==> src/rtl/loader_pkg.sv <==
// Shared definitions for the UART program loader.
// States, frame bytes and default sizing.
package loader_pkg;

    typedef enum logic [2:0] {
        IDLE,
        LEN0,
        LEN1,
        DATA,
        CSUM,
        RESP,
        RUN
    } state_e;

    localparam logic [7:0] SYNC_BYTE = 8'hA5;
    localparam logic [7:0] ACK_BYTE  = 8'h06;
    localparam logic [7:0] NAK_BYTE  = 8'h15;

    localparam int MAX_WORDS_DEF = 16384;
    localparam int TIMEOUT_DEF   = 1000000;

endpackage

==> src/rtl/ld_timeout.sv <==
// Reloadable down-counter for the inter-byte timeout.
// expire_o pulses after TIMEOUT enabled cycles without a reload.
module ld_timeout #(
    parameter int TIMEOUT = 1000000
) (
    input  logic clk,
    input  logic rst,
    input  logic en_i,
    input  logic reload_i,
    output logic expire_o
);

    localparam int CW = (TIMEOUT > 1) ? $clog2(TIMEOUT) : 1;
    localparam logic [CW-1:0] LOAD = CW'(TIMEOUT - 1);

    logic [CW-1:0] cnt_q, cnt_d;

    assign expire_o = en_i & ~reload_i & (cnt_q == '0);

    // Reload on activity, otherwise count down while enabled.
    always_comb begin
        cnt_d = cnt_q;
        if (reload_i) begin
            cnt_d = LOAD;
        end else if (en_i && cnt_q != '0) begin
            cnt_d = cnt_q - CW'(1);
        end
    end

    // Counter register.
    always_ff @(posedge clk) begin
        if (rst) begin
            cnt_q <= '0;
        end else begin
            cnt_q <= cnt_d;
        end
    end

endmodule

==> src/rtl/prog_loader.sv <==
// UART program loader: parses framed payload into BRAM writes,
// verifies an XOR checksum, answers ACK/NAK and releases the CPU.
module prog_loader
    import loader_pkg::*;
#(
    parameter int MAX_WORDS = MAX_WORDS_DEF,
    parameter int TIMEOUT   = TIMEOUT_DEF
) (
    input  logic        clk,
    input  logic        rst,
    input  logic [7:0]  rx_data,
    input  logic        rx_valid,
    output logic [15:0] addr,
    output logic [3:0]  we,
    output logic [31:0] din,
    output logic        cpu_rst_n,
    output logic        done,
    output logic        err,
    output logic [7:0]  tx_data,
    output logic        tx_valid,
    input  logic        tx_ready
);

    state_e      state_q, state_d;
    logic [15:0] n_q, n_d;
    logic [7:0]  csum_q, csum_d;
    logic [1:0]  bcnt_q, bcnt_d;
    logic [15:0] widx_q, widx_d;
    logic [31:0] din_q, din_d;
    logic [15:0] addr_q, addr_d;
    logic [3:0]  we_q, we_d;
    logic        err_q, err_d;
    logic [7:0]  tx_q, tx_d;
    logic        busy;
    logic        tmo;
    logic [15:0] n_full;

    assign busy = (state_q == LEN0) || (state_q == LEN1) ||
                  (state_q == DATA) || (state_q == CSUM);
    assign n_full = {rx_data, n_q[7:0]};

    ld_timeout #(
        .TIMEOUT (TIMEOUT)
    ) u_tmo (
        .clk      (clk),
        .rst      (rst),
        .en_i     (busy),
        .reload_i (rx_valid | ~busy),
        .expire_o (tmo)
    );

    // Frame parser: next state and datapath updates.
    always_comb begin
        state_d = state_q;
        n_d     = n_q;
        csum_d  = csum_q;
        bcnt_d  = bcnt_q;
        widx_d  = widx_q;
        din_d   = din_q;
        addr_d  = addr_q;
        we_d    = 4'h0;
        err_d   = err_q;
        tx_d    = tx_q;
        unique case (state_q)
            IDLE: begin
                if (rx_valid && rx_data == SYNC_BYTE) begin
                    state_d = LEN0;
                    csum_d  = 8'h00;
                    bcnt_d  = 2'd0;
                    widx_d  = 16'd0;
                    err_d   = 1'b0;
                end
            end
            LEN0: begin
                if (rx_valid) begin
                    n_d[7:0] = rx_data;
                    state_d  = LEN1;
                end
            end
            LEN1: begin
                if (rx_valid) begin
                    n_d[15:8] = rx_data;
                    if (32'(n_full) > 32'(MAX_WORDS)) begin
                        state_d = RESP;
                        tx_d    = NAK_BYTE;
                        err_d   = 1'b1;
                    end else if (n_full == 16'd0) begin
                        state_d = CSUM;
                    end else begin
                        state_d = DATA;
                    end
                end
            end
            DATA: begin
                if (rx_valid) begin
                    din_d[{bcnt_q, 3'b000} +: 8] = rx_data;
                    csum_d = csum_q ^ rx_data;
                    bcnt_d = bcnt_q + 2'd1;
                    if (bcnt_q == 2'd3) begin
                        we_d   = 4'hF;
                        addr_d = {widx_q[13:0], 2'b00};
                        widx_d = widx_q + 16'd1;
                        if (widx_q == n_q - 16'd1) begin
                            state_d = CSUM;
                        end
                    end
                end
            end
            CSUM: begin
                if (rx_valid) begin
                    state_d = RESP;
                    if (rx_data == csum_q) begin
                        tx_d = ACK_BYTE;
                    end else begin
                        tx_d  = NAK_BYTE;
                        err_d = 1'b1;
                    end
                end
            end
            RESP: begin
                if (tx_ready) begin
                    state_d = (tx_q == ACK_BYTE) ? RUN : IDLE;
                end
            end
            RUN: begin
                state_d = RUN;
            end
            default: begin
                state_d = IDLE;
            end
        endcase
        // A stalled sender abandons the frame silently.
        if (busy && tmo) begin
            state_d = IDLE;
            err_d   = 1'b1;
        end
    end

    // State and datapath registers.
    always_ff @(posedge clk) begin
        if (rst) begin
            state_q <= IDLE;
            n_q     <= '0;
            csum_q  <= '0;
            bcnt_q  <= '0;
            widx_q  <= '0;
            din_q   <= '0;
            addr_q  <= '0;
            we_q    <= '0;
            err_q   <= 1'b0;
            tx_q    <= '0;
        end else begin
            state_q <= state_d;
            n_q     <= n_d;
            csum_q  <= csum_d;
            bcnt_q  <= bcnt_d;
            widx_q  <= widx_d;
            din_q   <= din_d;
            addr_q  <= addr_d;
            we_q    <= we_d;
            err_q   <= err_d;
            tx_q    <= tx_d;
        end
    end

    assign addr      = addr_q;
    assign we        = we_q;
    assign din       = din_q;
    assign cpu_rst_n = (state_q == RUN);
    assign done      = (state_q == RUN);
    assign err       = err_q;
    assign tx_data   = tx_q;
    assign tx_valid  = (state_q == RESP);

endmodule

==> config.mk <==
export PLATFORM = ihp-sg13g2
export DESIGN_NAME = prog_loader
export DESIGN_NICKNAME = d
export VERILOG_FILES = /design/src/rtl/loader_pkg.sv /design/src/rtl/ld_timeout.sv /design/src/rtl/prog_loader.sv
export SDC_FILE = /design/constraint.sdc
export NUM_CORES = 1
export LEC_CHECK = 0
export ABC_AREA = 1
export BUFFER_PORTS_ARGS = -buffer_cell sg13g2_buf_2
export CAP_MARGIN = 20
export CORE_MARGIN = 18
export CORE_UTILIZATION = 50
export DETAILED_ROUTE_END_ITERATION = 7
export PLACE_DENSITY = 0.75
export SLEW_MARGIN = 20
export SYNTH_ARGS = -nofsm -noshare
export SYNTH_HDL_FRONTEND = slang
export SYNTH_SLANG_ARGS = --single-unit
==> constraint.sdc <==
create_clock -name clk -period 1.7 [get_ports clk]
set_input_delay 0.085 -clock clk [delete_from_list [all_inputs] [get_ports clk]]
set_output_delay 0.085 -clock clk [all_outputs]
set_load 0.02 [all_outputs]
==> Yosys cells after proc, flatten, opt, wreduce, memory -nomap -nowiden <==
Cells that the tools add are included.
{ "op_classes": {"n_div": 0, "n_reduce_logical": 26, "eq_ne": 25, "magnitude_cmp": 1, "shifts": 2, "muxes": 38, "n_bitwise": 8, "add_sub_neg": 5, "mul": 0} }
{ "op_table": {"columns": ["operator", "count"], "rows": [
  ["$mux W16", 3],
  ["$mux W20", 2],
  ["$mux W8", 5],
  ["$mux W3", 11],
  ["$bwmux W32", 1],
  ["$pmux W16 S2", 1],
  ["$pmux W8 S2", 2],
  ["$shift A8 B7 Y32 const A", 1],
  ["$shiftx A8 B7 Y32", 1],
  ["$pmux W3 S7", 1],
  ["$logic_not A20 Y1", 1],
  ["$reduce_bool A20 Y1", 1],
  ["$sub A20 B1 Y20 const B", 1],
  ["$add A16 B1 Y16 const B", 1],
  ["$eq A16 B16 Y1", 1],
  ["$gt A16 B15 Y1 const B", 1],
  ["$logic_not A16 Y1", 1],
  ["$sub A16 B1 Y16 const B", 1],
  ["$ne A2 B2 Y1 const B", 5],
  ["$eq A3 B3 Y1 const B", 3],
  ["$ne A3 B2 Y1 const B", 3],
  ["$eq A8 B3 Y1 const B", 1],
  ["$eq A8 B8 Y1", 1],
  ["$eq A8 B8 Y1 const B", 1],
  ["other kinds (30)", 55]
]} }
{ "totals": {"latchBits": 0, "mem_bits_rw": 0, "inputBits": 12, "wordCells": 118, "register_bits": 124, "output_inout_bits": 64, "rom_bits": 0, "mem_count": 0} }

==> Depth between registers and ports, before layout <==
{ "depth": {"ltp_word": 12, "ltp_mapped": 20, "depth_no_buf": 20} }

==> Hierarchy <==
From an unflattened synthesis, not the netlist that was laid out.
{ "hier_totals": {"cells_unflattened": 777, "hier_area_um2": 11370.5} }
{ "modules_own_cells": {"columns": ["module", "area_per_inst_um2", "cells_per_inst", "instances", "seq_area_each_um2"], "rows": [
  ["prog_loader", 9098.9, 615, 1, 4702.9],
  ["ld_timeout", 2271.6, 162, 1, 979.8]
]} }

==> Worst setup path before layout <==
OpenSTA, ideal clock, no wires.
{ "synth_path": {"kind": "flip-flop to flip-flop", "from": "register state_q[0]", "to": "register widx_q[11]", "arrival_ns": 1.577, "path_buffers": 1, "path_slack_ns": 0.002, "setup_ns": 0.121, "period_less_slack_ns": 1.698, "required_time_ns": 1.579, "path_stages_with_launch": 19, "cell_sequence": "dfrbpq_1 -> inv_1 -> nor3_2 -> inv_1 -> nor2_2 -> nor2_2 -> buf_8 -> nor2_2 -> and3_2 -> nand2_2 -> nor2_2 -> nand2_2 -> nor2_2 -> nand2_2 -> nor2_2 -> nand3_1 -> nor2_2 -> o21ai_1 -> nor2b_1"} }
{ "synth_between": {"elab_chain_len": 3, "word_cells_on_any_way": 8, "cone_classes": "4 x eq/ne; 1 x mux; 3 x reduce/logical"} }
{ "synth_lines": {"columns": ["item", "line_no", "source"], "rows": [
  ["start, declared", "prog_loader.sv:24", "state_e state_q, state_d;"],
  ["start signal, assigned", "prog_loader.sv:153", "state_q <= state_d;"],
  ["$eq A3 B2 Y1 / $logic_not A3 Y1 (equally long branches)", "prog_loader.sv:64", "unique case (state_q)"],
  ["$ne A2 B1 Y1 (no line), or another cell as far along", null, null],
  ["$reduce_and A4 Y1 (no line)", null, null],
  ["end signal, assigned", "prog_loader.sv:157", "widx_q <= widx_d;"],
  ["end, declared", "prog_loader.sv:28", "logic [15:0] widx_q, widx_d;"]
]} }
Several ways; a longest one is shown, not always the timed one.
A chain may end at the register's enable or synchronous reset.

==> Final worst setup path <==
{ "layout_path": {"from": "register n_q[1]", "to": "register state_q[1]"} }
{ "layout_between": {"elab_chain_len": 5, "word_cells_on_any_way": 10, "cone_classes": "1 x add/sub; 1 x order compare; 2 x eq/ne; 4 x mux; 2 x reduce/logical"} }
{ "layout_lines": {"columns": ["item", "line_no", "source"], "rows": [
  ["start, declared", "prog_loader.sv:25", "logic [15:0] n_q, n_d;"],
  ["start signal, assigned", "prog_loader.sv:154", "n_q <= n_d;"],
  ["branches (longest 5 deep; another with $sub A16 B1 Y16)", null, null]
]} }
Parallel ways; which one is timed is not known. The select of a mux whose other input is x is not followed.

==> run metrics <==
status=complete, but fails checks; failing checks=fanout limit, setup timing; top-count cell post-synth=dfrbpq_1; PnR worst setup slack=-0.07890 ns; Post-DRT Antenna Nets=0; Seq cells post-synth=116; dpl ws=-0.09759 ns; starting density of the core=between 50% and 60%; Setup CP Type=reg2reg; worst path required time=slightly below 2 ns; DRC Markers=0; Cell Pwr Density=650.0 nW/µm²; fin. max-slew vios=0; Yosys top cell by area=dfrbpq_1; n_diodes=0; share of cells above drive strength 1=17.61%; register area share after synthesis=52.29%; CP endpoint kind=flop; CTS tree=done; top-area cell type share of the netlist area=approximately 52%; most instantiated cells after synthesis=dfrbpq_1 (116), inv_1 (108), a21oi_1 (96); Worst Skew=around 0.0064 ns; final cell count without fillers=~1000; worst min-delay path category=in2reg; DR pass1 iterations=5; pin count of the biggest net entering global routing=17; Max-cap violations=0; Worst VDD drop=between 10000 and 15000 µV; nets=1041; Num CTS Buffers=just under 50; Synth-to-Final Area Change=33.44%; placed cell count=roughly 960; clock sinks=between 100 and 150; Syn Area/Cell=around 15 µm²; Final period util=104.6%; Fmax=0.5621 GHz; final hold vios=0; DR vias=about 5400; CP Launch Type=flop; Die X=around 180 µm; floorplan row count=38; fin crit period=1.779 ns; WL/cell=~20 µm; root buffer cell=buf_8; top_reg_cell synth=dfrbpq_1; CP Max Fanout=4; grt ovf=0; RSZ-0062 raised after global routing=true; Clock Tree Buf Depth=3; Ports=76; n_taps=0; first-pass GRT wire length=approximately 33000 µm; clock-pin slew on the worst setup and hold paths=0.02 ns; Slew HR=about nine tenths; die height=~180 µm; CP Data Arrival Time=approximately 2.0 ns; max-fanout violation count=1; H-tree levels=5; FF-to-FF path depth=16; die area=between 30000 and 40000 µm²; gate count of the mapped netlist=723; vias in the first global route=approximately 5400; initial antenna violation count=0; Hold Path Cell Cnt=4; DR vias/cell=5.187; Setup-failing EPs final=3; Core Region=approximately 21000 µm²; Netlist Area Pre-Place=10870 µm²; initial drt markers=280; Area contributors post-synth=dfrbpq_1 (52%), a21oi_1 (8.0%), o21ai_1 (6.5%); gp weighted congestion=roughly 0.5; Detailed Place HPWL=approximately 16000 µm; leakage power=508.7 nW; Slew @ Worst Pin=~0.27 ns; WL final=21230 µm; # port buffers=approximately 70; Yosys warnings=1; Distinct cells, synth=32; Worst-Skew Late Latency=about 0.37 ns; Total GRT Usage=approximately 8.6%
-- cell families (layout without fill, tap and decap cells) --
kind of cell	after synthesis	in the layout	synth area share, %
AND/OR/NAND/NOR	239	239	18.48
AO/OA/AOI/OAI	185	185	15.79
buffers and inverters	156	352	9.967
flip-flops	116	116	52.29
XOR/XNOR	25	25	3.339
other	2	122	0.1336
-- what timing repair did --
item,4_1_cts,5_1_grt
gates resized for setup,4,33
endpoints found under the hold margin,2,0
hold buffers,1,0
setup buffers,4,10
pin swaps,1,13
endpoints found under the setup margin,3,17
-- worst max-delay path, stage by stage (launching register included) --
cell	delay (ns)
dfrbpq_2	0.18
nor2_2	0.08
nand4_1	0.09
buf_2	0.11
nor3_2	0.12
nand3_1	0.16
nor3_1	0.13
nand3_1	0.14
nand2_1	0.07
nand2_2	0.05
xnor2_1	0.08
nor2b_2	0.12
nand2_2	0.06
nand2_2	0.06
nand2_2	0.05
nand2_1	0.05
nor2b_1	0.10
-- final timing paths --
| path | endpoint | startpoint | slack, ns |
|---|---|---|---|
| setup / recovery | state_q[1] | n_q[1] | -0.08 |
| hold / removal | din[24] | rx_data[0] | 0.01 |
| setup reg to reg | state_q[1] | n_q[1] | -0.08 |
| hold reg to reg | din[30] | din[30] | 0.28 |
-- registers in the layout, summed over array words and instances, names as in the netlist --
register / flops
we: 1
csum_q: 8
err: 1
tx_data: 3
u_tmo.cnt_q: 20
widx_q: 16
din: 32
n_q: 16
state_q: 3
addr: 14
bcnt_q: 2
-- layer usage --
metal	routed length [µm]	GRT usage, %
Metal3	8465	12.75
Metal2	12200	22.94
Metal4	566	0
Metal5	0	0
-- power by group --
part,total (W),switching (W),internal [W]
registers,0.00405,0.0000883,0.00396
clock network,0.00389,0.00109,0.00280
logic,0.00148,0.000833,0.000649
total,0.00943,0.00201,0.00742
-- cell usage in the layout, fill, tap and decap left out, types with 37 or more instances in the layout --
master,instances
a21oi_1,94
buf_1,103
buf_2,73
buf_8,37
dfrbpq_1,112
inv_1,115
nand2_1,72
nor2_1,51
o21ai_1,78
tiehi,116
-- through the flow --
step	setup TNS, ns	util (%)	hold slack, ns	area, µm²	power, W
floorplan	0	-	0.2506	11740	0.005028
global placement	0	60.06	0.2645	12670	0.005331
detailed placement	-0.2458	60.06	0.2679	12670	0.005357
CTS	-0.03147	67.78	0.007462	14300	0.009329
global route	-1.087	68.74	0.01638	14500	0.009805
finish	-0.1671	68.74	0.01390	14500	0.009427
-- layout make-up --
| cell class | instances | area, µm² |
|---|---|---|
| Clock buffer | 49 | 1504 |
| Clock inverter | 12 | 65.32 |
| Fill cell | 1012 | 6595 |
| Multi-Input combinational cell | 449 | 4215 |
| Tie cell | 122 | 885.4 |
| Sequential cell | 116 | 5690 |
| Inverter | 109 | 607.8 |
| Timing Repair Buffer | 182 | 1535 |
Note: power is estimated with default switching activity, not from simulation.
